<file path="src/rtl/dcache_meta_altram.sv">
`default_nettype none
// ============================================================================
// Module      : dcache_meta_altram
// Description : Data-cache metadata array (valid/dirty/LRU/tag slices) held
//               in a simple dual-port block RAM. It supports per-bit masked
//               writes. A same-address read and write on one edge returns the
//               post-write value. A flush, or reset, starts a hardware sweep
//               that zeroes every entry. While the sweep runs, busy is high,
//               requestor writes are dropped and reads return zero.
// Revision    : 1.0 - initial release
// ============================================================================
module dcache_meta_altram #(
  parameter int DATA_WIDTH = 1,
  parameter int INDEX_BITS = 8
) (
  input  logic                  clock,
  input  logic                  aclr,
  input  logic                  flush,
  output logic                  busy,
  input  logic                  rden,
  input  logic [INDEX_BITS-1:0] rdaddress,
  output logic [DATA_WIDTH-1:0] q,
  input  logic                  wren,
  input  logic [INDEX_BITS-1:0] wraddress,
  input  logic [DATA_WIDTH-1:0] wmask,
  input  logic [DATA_WIDTH-1:0] data
);

  localparam int                  c_num_entries = 2 ** INDEX_BITS;
  localparam logic [INDEX_BITS-1:0] c_last_index = '1;

  typedef enum logic [0:0] {
    ST_IDLE  = 1'b0,
    ST_SWEEP = 1'b1
  } state_t;

  state_t                r_state;
  state_t                w_state_next;
  logic [INDEX_BITS-1:0] r_count;
  logic [INDEX_BITS-1:0] w_count_next;

  // RAM write-port controls. The sweep takes the write port over from the requestor.
  logic                  w_ram_we;
  logic [INDEX_BITS-1:0] w_ram_waddr;
  logic [DATA_WIDTH-1:0] w_ram_wmask;
  logic [DATA_WIDTH-1:0] w_ram_wdata;

  // Block RAM storage and its raw synchronous read register. Neither is reset.
  logic [DATA_WIDTH-1:0] r_mem [0:c_num_entries-1];
  logic [DATA_WIDTH-1:0] r_ram_q;

  // Read-side bookkeeping, all asynchronously cleared.
  logic                  r_rd_valid;   // a read was issued on the previous edge
  logic                  r_rd_zero;    // that read happened during a sweep
  logic                  r_fwd_en;     // that read collided with an accepted write
  logic [DATA_WIDTH-1:0] r_fwd_mask;
  logic [DATA_WIDTH-1:0] r_fwd_data;
  logic [DATA_WIDTH-1:0] r_q_hold;     // q value presented while no new read arrives
  logic [DATA_WIDTH-1:0] w_q_new;

  // Sweep FSM state and counter. Reset enters the sweep at entry 0.
  always_ff @(posedge clock or posedge aclr) begin
    if (aclr) begin
      r_state <= ST_SWEEP;
      r_count <= '0;
    end else begin
      r_state <= w_state_next;
      r_count <= w_count_next;
    end
  end

  // Sweep FSM next state. Flush is only honoured in IDLE, so a sweep is never extended.
  always_comb begin
    w_state_next = r_state;
    w_count_next = r_count;
    case (r_state)
      ST_IDLE: begin
        if (flush) begin
          w_state_next = ST_SWEEP;
          w_count_next = '0;
        end
      end
      ST_SWEEP: begin
        w_count_next = r_count + 1'b1;
        if (r_count == c_last_index) begin
          w_state_next = ST_IDLE;
        end
      end
      default: begin
        w_state_next = ST_SWEEP;
        w_count_next = '0;
      end
    endcase
  end

  assign busy = (r_state == ST_SWEEP);

  // Write-port arbitration: the sweep zeroes one entry per edge, otherwise the requestor writes.
  always_comb begin
    w_ram_we    = 1'b0;
    w_ram_waddr = wraddress;
    w_ram_wmask = wmask;
    w_ram_wdata = data;
    if (busy) begin
      w_ram_we    = 1'b1;
      w_ram_waddr = r_count;
      w_ram_wmask = '1;
      w_ram_wdata = '0;
    end else if (wren) begin
      w_ram_we    = 1'b1;
    end
  end

  // RAM write port with per-bit write enables.
  always_ff @(posedge clock) begin
    if (w_ram_we) begin
      for (int i = 0; i < DATA_WIDTH; i++) begin
        if (w_ram_wmask[i]) begin
          r_mem[w_ram_waddr][i] <= w_ram_wdata[i];
        end
      end
    end
  end

  // RAM read port. On a same-address collision the RAM returns the old entry.
  always_ff @(posedge clock) begin
    if (rden) begin
      r_ram_q <= r_mem[rdaddress];
    end
  end

  // Capture the read context so the merged, zeroed or held value can be formed next cycle.
  always_ff @(posedge clock or posedge aclr) begin
    if (aclr) begin
      r_rd_valid <= 1'b0;
      r_rd_zero  <= 1'b0;
      r_fwd_en   <= 1'b0;
      r_fwd_mask <= '0;
      r_fwd_data <= '0;
      r_q_hold   <= '0;
    end else begin
      r_rd_valid <= rden;
      r_rd_zero  <= rden & busy;
      r_fwd_en   <= rden & ~busy & wren & (rdaddress == wraddress);
      if (rden) begin
        r_fwd_mask <= wmask;
        r_fwd_data <= data;
      end
      if (r_rd_valid) begin
        r_q_hold <= w_q_new;
      end
    end
  end

  // Fresh read result: zero during a sweep, or the old entry merged with the colliding write.
  always_comb begin
    w_q_new = r_ram_q;
    if (r_rd_zero) begin
      w_q_new = '0;
    end else if (r_fwd_en) begin
      w_q_new = (r_ram_q & ~r_fwd_mask) | (r_fwd_data & r_fwd_mask);
    end
  end

  assign q = r_rd_valid ? w_q_new : r_q_hold;

endmodule
`default_nettype wire

</file>
<file path="config.mk">
export PLATFORM = ihp-sg13g2
export DESIGN_NAME = dcache_meta_altram
export DESIGN_NICKNAME = d
export VERILOG_FILES = /design/src/rtl/dcache_meta_altram.sv
export SDC_FILE = /design/constraint.sdc
export NUM_CORES = 1
export LEC_CHECK = 0
export ABC_CLOCK_PERIOD_IN_PS = 1550
export BUFFER_PORTS_ARGS = -buffer_cell sg13g2_buf_2
export CORE_ASPECT_RATIO = 0.7
export CORE_MARGIN = 20
export CORE_UTILIZATION = 30
export CTS_BUF_LIST = sg13g2_buf_4 sg13g2_buf_8 sg13g2_buf_16
export DETAILED_ROUTE_END_ITERATION = 6
export PLACE_DENSITY = 0.45
export SLEW_MARGIN = 0
export SYNTH_ARGS = -nofsm -noshare
export SYNTH_HDL_FRONTEND = slang
export SYNTH_SLANG_ARGS = --single-unit
</file>
<file path="constraint.sdc">
create_clock -name clock -period 1.55 [get_ports clock]
set_input_delay 0.0775 -clock clock [delete_from_list [all_inputs] [get_ports clock]]
set_output_delay 0.0775 -clock clock [all_outputs]
set_load 0.01 [all_outputs]
</file>
[Word-level counts from Yosys, hierarchy flattened]
Memory sizes are Yosys's and may differ from the RTL's. A register that Yosys moved wholly into a read port is not among the register bits.
Cells that the tools add are included.
Word-level totals
  bits of input ports: 23
  register bits after elaboration: 15
  RAM bits: 256
  output and inout port bits: 2
  memories: 1
  bits in latches: 0
  word-level logic and storage cells: 38
  ROM bits: 0
Memory list
  r_mem: words 256, bits a word 1, read ports 1, clocked after Yosys merged registers in 1, write ports 1, RTL line 49  | logic [DATA_WIDTH-1:0] r_mem [0:c_num_entries-1];
Operators by class
  shift operators: 0
  multiplexer cells: 16
  reductions and logical operators: 0
  bitwise operators: 9
  add/sub/neg operators: 1
  equality and inequality tests: 3
  order comparisons: 0
  $mul: 0
  divide/modulo/power cells: 0
Operators by type and width (number)
  2-to-1 mux 8 bit: 2
  one-hot mux 8 bit (2 select lines): 1
  2-to-1 mux 1 bit: 12
  adder 8 x 1 -> 8 bit (second input constant): 1
  equality test 8 bit: 1
  equality test 8 bit (second input constant): 1
  AND 1 bit: 6
  != test 2 bit (second input constant): 1
  NOT 1 bit: 2
  one-hot mux 1 bit (2 select lines): 1
  bitwise OR 1 bit: 1

[Logic depth before layout (Yosys ltp)]
Gate-level depths: netlist (run 1).
  depth after elaboration: 6
  mapped depth: 11

[Worst setup path before layout (run 1)]
OpenSTA, ideal clock, no wires.
  path type: register -> register
  from: reg r_state, in the netlist busy
  to: mem r_mem[189]
  clock period less this slack: 1212 ps
  buffers on the path: 2
  setup slack: 338 ps
  library setup time: 122 ps
  data arrival time: 1090 ps
  stages on the path, launching flop included: 9
  data required time: 1428 ps
  cell sequence: dfrbpq_1 > buf_16 > mux2_2 > inv_2 > and2_1 > nand2_2 > buf_8 > nor2_1 > mux2_1
On the way
  word-level cells in the longest chain between the ends: 4
RTL lines
  start: declaration: RTL line 37  | state_t r_state;
  start signal: assignment: RTL line 67  | r_state <= w_state_next;
  2-to-1 mux 1 bit: RTL line 104  | if (busy) begin
  2-to-1 mux 1 bit: RTL line 118  | if (w_ram_wmask[i]) begin
  2-to-1 mux 1 bit: RTL line 116  | if (w_ram_we) begin
  2-to-1 mux 1 bit (implied by the code): RTL line 119  | r_mem[w_ram_waddr][i] <= w_ram_wdata[i];
  end: declaration: RTL line 49
Parallel ways exist; a longest one is shown, timed or not.

[Final worst setup path (run 1)]
  from: in wmask
  to: mem r_mem[51]
On the way
  word-level cells in the longest chain between the ends: 4
RTL lines
  start: declaration: RTL line 25  | input logic [DATA_WIDTH-1:0] wmask,
  2-to-1 mux 1 bit: RTL line 104
  2-to-1 mux 1 bit: RTL line 118
  2-to-1 mux 1 bit: RTL line 116
  2-to-1 mux 1 bit (implied by the code): RTL line 119
No other way between the ends.

==> impl_results.md, run 1 <==
- Area post-placement: 29600 um^2
- CTS tree: done
- Post-DRT Antenna Nets: 0
- Largest register FFs: 256
- Core area: 88100 um^2
- First-pass iteration count of the detailed router: 4
- Cell row count: 65
- Number of max-fanout violations in the final report: 0
- Slew headroom: 88.9%
- Max cap viols: 0
- Post-synthesis cell count: 1265
- DR WL/cell: 36.1 um
- Final worst path period need: 1.47 ns
- Overall routed net length: 60.5 mm
- Number of global-route vias before repair: 11000
- Vias per cell: 5.80
- Die width: 399 um
- Skew final: 0.00849 ns
- Hold WS: 0.0979 ns
- Gpl congestion: 0.453
- Synth-to-layout area growth: 18.5%
- Final setup viols: 0
- Synth top area share: 49.3%
- Root buf cell: buf_16
- Seq cells post-synth: 272
- Metal2 Wirelength: 28.0 mm
- Nets@finish: 1692
- Clock Pin Slew Worst Setup and Hold Paths: 0.03 ns
- CP max FO: 5
- CP Capture Type: register
- Share of post-route cells with drive strength above 1: 15.1%
- Worst-Margin Slew: 0.279 ns
- First-pass GRT wire length: 88.2 mm
- H-tree levels: 3
- Metal3 WL: 31.9 mm
- P_leak: 3700 nW
- Grt ovf: 0
- RSZ-0062 raised after global routing: yes
- CP startpoint kind: input pin
- Netlist cell types: 34
- Synthesized area per cell: 21.4 um^2
- Cell taking the most area after synthesis: dfrbpq_1
- Boundary pin count: 25
- Final Hold Fails: 0
- Initial Utilization: 30.7%
- Vias: 9700
- DR iter-0 viols: 312
- Status: completed
- Slew Limit Fails: 0
- Largest regs: r_mem x256, r_count x8
- CTS sink count: 272
- Residual DRC count: 0
- Tapcells: 0
- Hold/Removal Path Class: in -> reg
- Worst-skew pair later-pin latency: 0.27 ns
- Peak supply drop: 0.00893 V
- IO Port Bufs: 24
- Setup WS post-layout: 0.0830 ns
- Initial antenna violation count: 0
- Tot GR Track Use: 6.79%
- Dpl ws: -0.0661 ns
- Final Cycle Share: 94.6%
- Largest net degree at the start of global routing: 9
- Mapped cell area: 27000 um^2
- Design Area, Final: 32000 um^2
- Die ar.: 116000 um^2
- Routed wl Metal4: 509 um
- Longest Clk Path Bufs: 3
- # diodes: 0
- Type of the worst setup path: in -> reg
- Synth warn: 1
- Req. time, crit path: 1.71 ns
- Die Ht: 291 um
- CP arrival: 1.62 ns
- CTS buffer count: 43
- Placed cell count: 1613
- Ranking of synthesized cells by area: dfrbpq_1 49%, mux2_1 19%, mux4_1 7.6%
- Power Density: 627 nW/um^2
- Final cell count without fillers: 1673
- Max Clk Rate: 682 MHz
- Sequential area share after synthesis: 49.3%
- Max layer used: Metal5
- Hpwl dp: 46.2 mm
- Biggest register: r_mem
[per-layer routing]
| metal | vias up | track usage (%) |
|---|---|---|
| Metal1 | 5185 | - |
| Metal5 | - | 0 |
| Metal3 | 61 | 13.3 |
| Metal2 | 4452 | 13.8 |
| Metal4 | 2 | 0.0727 |
[Yosys cell counts]
library cell and n:
a21oi_1 8, a221oi_1 9, a22oi_1 19, and2_1 25, and4_1 2, buf_1 21
buf_16 7, buf_2 47, buf_4 40, buf_8 20, dfrbpq_1 272, inv_1 13
inv_2 2, inv_8 1, mux2_1 287, mux2_2 1, mux4_1 54, nand2_1 129
nand2_2 12, nand2b_1 17, nand3_1 17, nand3b_1 11, nand4_1 8, nor2_1 140
nor2_2 38, nor2b_1 12, nor2b_2 2, nor3_1 5, nor4_1 4, o21ai_1 23
or2_1 3, tiehi 1, xnor2_1 10, xor2_1 5
[layout make-up]
cell class                      instances  area (um^2)
Clock buffer                           49         2220
Fill cell                            5472        56100
Inverter                               16          103
Multi-Input combinational cell        841        11700
Sequential cell                       272        13300
Tie cell                              257         1870
Timing Repair Buffer                  238         2840
[report_power, final]
part           switching, mW  internal [mW]
logic                   2.03           1.31
clock network           2.32           4.60
registers              0.114           9.72
[stage by stage]
step	power [mW]	setup TNS, ns	utilization, %
2_1_floorplan	12.0	0	-
3_3_place_gp	13.2	-0.481	33.6
3_5_place_dp	13.2	-0.686	33.6
4_1_cts	20.1	0	36.2
5_1_grt	20.7	-0.0322	36.4
6_report	20.1	0	36.4
[cell usage in the layout, fill, tap and decap left out, types with 5 or more instances in the layout]
master / count
buf_1: 94
a22oi_1: 19
nand2_2: 13
inv_1: 13
buf_4: 30
nand3b_1: 11
nor2_2: 40
and2_1: 24
a21oi_1: 8
buf_16: 52
xor2_1: 5
nor3_1: 5
nand4_1: 8
nor2b_1: 12
a221oi_1: 9
tiehi: 257
xnor2_1: 10
o21ai_1: 23
mux4_1: 54
nand2_1: 128
mux2_1: 287
buf_2: 69
buf_8: 38
nand3_1: 17
nand2b_1: 16
dfrbpq_1: 271
nor2_1: 138
[timing repair]
item,in CTS,in global routing
endpoints found under the setup margin,27,189
pin swaps,0,4
setup buffers,3,4
endpoints found under the hold margin,4,0
resized for setup,5,18
hold buffers,4,0
[cell families after synthesis]
family / synth area share [%]
simple gates: 13.1
mux: 26.9
flops: 49.3
buf+inv: 7.59
compound gates: 2.29
xor+xnor: 0.805
other cells: 0.0268
[worst max-delay path: stages]
cell and delay, ns:
dlygate4sd3_1 0.35, buf_2 0.09, nand4_1 0.11, o21ai_1 0.13, nand2_2 0.19, or2_2 0.24
buf_4 0.13, nor2_1 0.12, mux2_1 0.19
[path summary, 6_finish.rpt]
kind | start | end | slack, ns | cells past startpoint
max | wmask | r_mem[51]$_DFFE_PP_ | 0.08 | 9
min | rden | r_ram_q$_DFFE_PP_ | 0.1 | 3
max reg2reg | busy$_DFF_PP1_ | r_mem[244]$_DFFE_PP_ | 0.11 | 10
min reg2reg | r_mem[111]$_DFFE_PP_ | r_mem[111]$_DFFE_PP_ | 0.31 | 1
max in group asynchronous | aclr | r_count[0]$_DFFE_PP0P_ | 0.86 | 4
min in group asynchronous | aclr | r_q_hold$_DFF_PP0_ | 0.41 | 3
(Power assumes the default switching activity.)
==> run 2: changes to the inputs <==
--- a/config.mk
+++ b/config.mk
@@ -5,7 +5,7 @@
 export SDC_FILE = /design/constraint.sdc
 export NUM_CORES = 1
 export LEC_CHECK = 0
-export ABC_CLOCK_PERIOD_IN_PS = 1550
+export ABC_CLOCK_PERIOD_IN_PS = 1400
 export BUFFER_PORTS_ARGS = -buffer_cell sg13g2_buf_2
 export CORE_ASPECT_RATIO = 0.7
 export CORE_MARGIN = 20
==> constraint.sdc (replaced) <==
create_clock -name clock -period 1.4 [get_ports clock]
set_input_delay 0.07 -clock clock [delete_from_list [all_inputs] [get_ports clock]]
set_output_delay 0.07 -clock clock [all_outputs]
set_load 0.01 [all_outputs]
==> run 2 against run 1 <==
Wire length grew 2.4%. Power rose by 17%. Sequential cell count stayed put. Register-to-register slack got worse by 0.11 ns. Clock skew shrank 0.0032 ns. Critical path depth grew 1. First-iteration DRC count up 22%. Global-route usage rose by 0.17 points. Sequential share of layout area is 2.8 points lower. Worst hold slack worse by 0.0088 ns.
==> impl_results.md, run 2 (synthesized netlist as in run 1, its figures left out) <==
- Die width: 399 um (unchanged)
- CTS buffer count: 43 (unchanged)
- Worst Path Buf+Inv: 4 (+1)
- Critical R2R Capture: r_mem[35]$_DFFE_PP_
- Skew final: 0.00532 ns (-0.00317 ns)
- DR iter-0 viols: 382 (+22%)
- RSZ-0062 raised after global routing: yes
- Boundary pin count: 25 (unchanged)
- Hold/Removal Path Class: in -> reg
- Tot GR Track Use: 6.97% (+0.17 points)
- Final Cycle Share: 99.9%
- CP Capture Type: register
- Top delay family on crit path: simple AND/OR/NAND/NOR gates
- Hold depth: 3 (unchanged)
- Hpwl dp: 47.3 mm (+2.5%)
- DR WL/cell: 35.9 um (-0.66%)
- Tapcells: 0 (unchanged)
- Largest regs: r_mem x256, r_count x8
- H-tree levels: 3 (unchanged)
- CP startpoint kind: register
- Vias per cell: 5.70 (-1.6%)
- Power Density: 685 nW/um^2 (+9.2%)
- Post-DRT Antenna Nets: 0 (unchanged)
- Grt ovf: 0 (unchanged)
- First-pass GRT wire length: 90.2 mm (+2.3%)
- Final worst path period need: 1.40 ns
- Comb power frac: 21.3% (+4.7 points)
- Cell row count: 65 (unchanged)
- Nets@finish: 1744 (+3.1%)
- Commonest non-fill, non-tap cells in the layout: 287 x mux2_1, 270 x dfrbpq_1, 257 x tiehi
- Critical path, cell by cell: buf_2 > nand4_1 > o21ai_1 > buf_2 > nand2_2 > buf_8 > or2_2 > buf_8 > nor2_2 > mux2_1
- Initial antenna violation count: 0 (unchanged)
- Largest net degree at the start of global routing: 9 (unchanged)
- Overall routed net length: 61.9 mm (+2.4%)
- Register-to-Register Path Depth: 10 (unchanged)
- Dpl ws: -0.184 ns (-0.118 ns)
- Number of fill cells in the layout: 5346 (-2.3%)
- Final setup viols: 0 (unchanged)
- Hold EP: r_fwd_en$_DFF_PP0_
- Setup WS post-layout: 0.00100 ns (-0.0820 ns)
- Type of the worst setup path: reg -> reg
- Initial Utilization: 30.7% (unchanged)
- PnR Total Power: 23.5 mW (+17%)
- Final Hold Fails: 0 (unchanged)
- Slowest stage cell, crit path: dfrbpq_2
- Synth-to-layout area growth: 27.1%
- Worst-skew pair later-pin latency: 0.27 ns (about the same)
- Status: completed
- R2r startpoint: busy$_DFF_PP1_
- Reg-to-reg setup timing slack: 0.001 ns (-0.11 ns)
- First-pass iteration count of the detailed router: 4 (unchanged)
- Sw Pwr: 5.34 mW (+20%)
- Largest register FFs: 256 (unchanged)
- Longest Clk Path Bufs: 3 (unchanged)
- Clock Pin Slew Worst Setup and Hold Paths: 0.02 ns (about the same)
- Max cap viols: 0 (unchanged)
- Req. time, crit path: 1.55 ns (-0.16 ns)
- P_leak: 3600 nW (-2.5%)
- Switch share: 22.7% (+0.48 points)
- Root buf cell: buf_16
- CTS sink count: 272 (unchanged)
- Biggest register: r_mem
- Slew headroom: 90.1% (+1.2 points)
- Share of post-route cells with drive strength above 1: 28.7% (+14 points)
- Number of global-route vias before repair: 11100 (+0.98%)
- Clock power frac: 32.4% (-2.0 points)
- Residual DRC count: 0 (unchanged)
- CP max FO: 6 (+1)
- Hold_sp: wraddress[3]
- Worst-Margin Slew: 0.248 ns (-0.0307 ns)
- Number of max-fanout violations in the final report: 0 (unchanged)
- # diodes: 0 (unchanged)
- CP arrival: 1.55 ns (-0.07 ns)
- CTS tree: done
- IO Port Bufs: 24 (unchanged)
- Die Ht: 291 um (unchanged)
- Slew Limit Fails: 0 (unchanged)
- Power share of the sequential group: 46.3% (-2.7 points)
- Vias: 9838 (+1.4%)
- Gpl congestion: 0.455 (+0.26%)
- Peak supply drop: 0.0122 V (+37%)
- Commonest non-fill, non-tap cell in the layout: mux2_1
- Internal power: 18.2 mW (+16%)
- Die ar.: 116000 um^2 (unchanged)
- CP peak stage delay: 0.21 ns (-0.14 ns)
- Core area: 88100 um^2 (unchanged)
- Max Clk Rate: 715 MHz
-- run 2: tightest hold or removal path: cells and delay by family --
kind / cells / cell delay [ns]
buf+inv: 1 / 0.08
simple gates: 1 / 0.09
xor+xnor: 1 / 0.08
-- run 2: worst max path at each step --
stage                         startpoint              endpoint  slack [ns]  cells after the start
after floorplan           busy$_DFF_PP1_  r_mem[189]$_DFFE_PP_        0.19                      8
after global placement      rdaddress[2]     r_ram_q$_DFFE_PP_       -0.20                     11
after detailed placement    rdaddress[2]     r_ram_q$_DFFE_PP_       -0.18                     11
after CTS                 busy$_DFF_PP1_   r_mem[74]$_DFFE_PP_       -0.04                      9
after global routing      busy$_DFF_PP1_   r_mem[35]$_DFFE_PP_       -0.13                     10
final                     busy$_DFF_PP1_   r_mem[35]$_DFFE_PP_       0.001                     10
-- run 2: metrics by stage --
step                      utilization [%]  cell area, um^2  hold slack, ns  TNS, ns  instances
after CTS                            37.4            32900          0.0514   -0.581       1709
after floorplan                         -            28900           0.102        0       1521
after detailed placement             34.3            30200           0.281    -6.90       1642
final                                39.0            34400          0.0890        0       1725
after global placement               34.3            30200           0.269    -5.26       1642
after global routing                 39.0            34400          0.0670    -7.33       1725
-- run 2: area by class of cell --
type / count / area (um^2) / area share [%]
tie cells: 257 / 1870 / 5.43
clock buffers: 49 / 2220 / 6.47
multi-input cells: 841 / 12400 / 36.0
flip-flops and latches: 272 / 13300 / 38.8
inverters: 16 / 107 / 0.311
repair buffers: 290 / 4480 / 13.0
-- run 2: what timing repair did --
item | 4_1_cts | 5_1_grt
hold buffers | 4 | 0
setup buffers | 14 | 17
hold endpoints to repair | 4 | 0
resized for setup | 61 | 238
setup endpoints to repair | 167 | 253
pin swaps | 23 | 110
-- run 2: power groups by stage --
stage               clock network, mW  registers (mW)  logic [mW]
floorplan                           0            10.9        2.36
global placement                    0            11.0        3.87
detailed placement                  0            11.0        3.87
CTS                              7.72            10.9        4.12
global route                     8.01            10.9        5.38
finish                           7.63            10.9        5.01
-- run 2: metal layers --
metal / global-route usage (%) / share of wire (%) / wire [um]
Metal5: 0 / 0 / 0
Metal2: 14.2 / 46 / 28500
Metal4: 0.0654 / 1.3 / 829
Metal3: 13.6 / 53 / 32600
==> run 3: changes to the inputs <==
--- a/config.mk
+++ b/config.mk
@@ -12,6 +12,7 @@
 export CORE_UTILIZATION = 30
 export CTS_BUF_LIST = sg13g2_buf_4 sg13g2_buf_8 sg13g2_buf_16
 export DETAILED_ROUTE_END_ITERATION = 6
+export GPL_TIMING_DRIVEN = 0
 export PLACE_DENSITY = 0.45
 export SLEW_MARGIN = 0
 export SYNTH_ARGS = -nofsm -noshare
==> run 3 against run 2 <==
The flow now finishes with violations (negative setup slack). Register-to-register slack worse by 0.13 ns. Global-route usage is 1.4 points higher. Wire length is 21% higher. Sequential cell count stayed put. Maximum frequency is 11% lower. Clock skew is 0.00060 ns higher. Final cell count is 3.4% higher. Count of clock-buffer cells in the layout stayed put. Cell area is 8.7% higher. Sequential power hardly changed. Critical path type is now in -> reg. Highest routed layer is now Metal5.
==> impl_results.md, run 3 (synthesized netlist as in run 1, its figures left out) <==
- Status: finished, violations left
- Failing checks: negative setup slack
- Number of max-fanout violations in the final report: 0 (unchanged)
- Comb power frac: 27.5% (+6.2 points)
- Tapcells: 0 (unchanged)
- Peak supply drop: 0.0124 V (+1.4%)
- Worst Path Buf+Inv: 6 (+2)
- Core Util, Final: 42.4% (+3.4 points)
- CP startpoint kind: input pin
- Worst-skew pair later-pin latency: 0.27 ns (about the same)
- Gpl congestion: 0.454 (-0.24%)
- Die Ht: 291 um (unchanged)
- PnR Total Power: 25.6 mW (+8.6%)
- Die ar.: 116000 um^2 (unchanged)
- Clock Pin Slew Worst Setup and Hold Paths: 0.02 ns (about the same)
- Max Clk Rate: 639 MHz (-11%)
- Post-DRT Antenna Nets: 0 (unchanged)
- Sw Pwr: 6.05 mW (+13%)
- First-pass iteration count of the detailed router: 4 (unchanged)
- Final cell count without fillers: 1784 (+3.4%)
- Number of global-route vias before repair: 11400 (+2.5%)
- Power share of the sequential group: 42.3% (-4.0 points)
- Final Hold Fails: 0 (unchanged)
- P_leak: 3500 nW (-3.0%)
- CP dominant cell by count: buf_16
- Placed cell count: 1627 (-0.91%)
- Tot GR Track Use: 8.40% (+1.4 points)
- CP max FO: 8 (+2)
- Final Cycle Share: 112% (+12 points)
- Initial antenna violation count: 0 (unchanged)
- Design Area, Final: 37300 um^2 (+8.7%)
- IO Port Bufs: 17 (-29%)
- DR iter-0 viols: 394 (+3.1%)
- Req. time, crit path: 1.54 ns (about the same)
- Top delay family on crit path: buffers and inverters
- Share of post-route cells with drive strength above 1: 35.9% (+7.2 points)
- Biggest register: r_mem
- Type of the worst setup path: in -> reg
- Hold WS: 0.0370 ns (-0.0520 ns)
- # diodes: 0 (unchanged)
- First-pass GRT wire length: 104 mm (+15%)
- Synth-to-layout area growth: 38.1%
- Core area: 88100 um^2 (unchanged)
- RSZ-0062 raised after global routing: yes
- CP Capture Type: register
- Boundary pin count: 25 (unchanged)
- Commonest non-fill, non-tap cells in the layout: 287 x mux2_1, 268 x dfrbpq_1, 257 x tiehi
- Initial Utilization: 30.7% (unchanged)
- Final setup viols: 202 (+202)
- Final worst path period need: 1.56 ns (+0.166 ns)
- DR WL/cell: 42.0 um (+17%)
- Clock power frac: 30.2% (-2.2 points)
- Dpl ws: -1.54 ns (-1.36 ns)
- Commonest non-fill, non-tap cell in the layout: mux2_1
- Skew final: 0.00593 ns (+0.000604 ns)
- Hpwl dp: 53.6 mm (+13%)
- Overall routed net length: 74.9 mm (+21%)
- CTS tree: done
- CTS sink count: 272 (unchanged)
- Vias per cell: 5.79 (+1.5%)
- Internal power: 19.5 mW (+7.2%)
- Grt ovf: 0 (unchanged)
- Residual DRC count: 0 (unchanged)
- Setup WS post-layout: -0.165 ns (-0.166 ns)
- Die width: 399 um (unchanged)
- Nets@finish: 1803 (+3.4%)
- Longest Clk Path Bufs: 3 (unchanged)
- Power Density: 684 nW/um^2 (about the same)
- Switch share: 23.7% (+1.0 points)
- Largest net degree at the start of global routing: 9 (unchanged)
- Vias: 10300 (+5.0%)
- Max cap viols: 0 (unchanged)
- Cell row count: 65 (unchanged)
- Slowest stage cell, crit path: nand4_1
- Hold/Removal Path Class: in -> reg
- H-tree levels: 3 (unchanged)
- Root buf cell: buf_16
- Largest register FFs: 256 (unchanged)
- CP arrival: 1.71 ns (+0.16 ns)
- Largest regs: r_mem x256, r_count x8
- CP peak stage delay: 0.32 ns (+0.11 ns)
- Slew Limit Fails: 0 (unchanged)
- Worst-Margin Slew: 0.480 ns (+0.232 ns)
- Area post-placement: 29700 um^2 (-1.7%)
- CTS buffer count: 43 (unchanged)
- Final setup TNS: -7.71 ns (-7.71 ns)
- Critical path, cell by cell: buf_16 > buf_16 > buf_16 > buf_1 > buf_8 > buf_2 > mux4_1 > nor2b_1 > nor3_1 > a221oi_1 > nand4_1 > nand3_1
- Slew headroom: 80.9% (-9.2 points)
==> run 3: changes by cell type in the layout (fill, tap and decap cells not counted), moves of 8 or more <==
cell | previous run | this run
nand2_1 | 62 | 20
buf_2 | 59 | 67
nor2_2 | 154 | 169
buf_4 | 20 | 43
buf_16 | 64 | 120
nand2_2 | 79 | 121
nor2_1 | 24 | 9
buf_1 | 99 | 71
==> run 3: cell type report <==
type,count,area [um^2]
sequential,272,13300
fill,5135,50800
buffer,112,2500
tie,257,1870
multi-input combinational,841,12600
clock buffer,49,2220
inverter,16,123
timing repair buffer,237,4740
==> run 3: power by group through the flow <==
stage / combinational, mW / clock [mW] / sequential, mW
4_1_cts: 6.11 / 7.75 / 10.8
6_report: 7.04 / 7.71 / 10.8
2_1_floorplan: 2.36 / 0 / 10.9
3_5_place_dp: 3.92 / 0 / 10.9
5_1_grt: 7.45 / 8.04 / 10.8
3_3_place_gp: 3.68 / 0 / 10.9
==> run 3: final timing paths <==
path | from | endpoint | slack [ns] | depth (start not counted)
min in group asynchronous | aclr | r_rd_valid$_DFF_PP0_ | 0.23 | 3
setup reg to reg | r_mem[99]$_DFFE_PP_ | r_ram_q$_DFFE_PP_ | -0.13 | 7
hold / removal | wmask | r_fwd_mask$_DFFE_PP0P_ | 0.04 | 2
setup / recovery | rdaddress[2] | r_ram_q$_DFFE_PP_ | -0.16 | 12
hold reg to reg | r_mem[27]$_DFFE_PP_ | r_mem[27]$_DFFE_PP_ | 0.31 | 1
max in group asynchronous | aclr | r_count[5]$_DFFE_PP0P_ | 1.10 | 3
==> run 3: what timing repair did <==
action                                  4_1_cts  5_1_grt
endpoints found under the hold margin         3        0
endpoints found under the setup margin      267      258
gates resized for setup                     491      163
pin swaps                                    80      118
setup buffers                                90       45
hold buffers                                  3        0
==> run 3: layer usage <==
layer | up-vias | GRT usage [%] | wire length [um]
Metal1 | 5429 | - | -
Metal2 | 4789 | 16.5 | 32900
Metal3 | 110 | 16.7 | 40800
Metal4 | 4 | 0.222 | 1220
Metal5 | - | 0 | 4
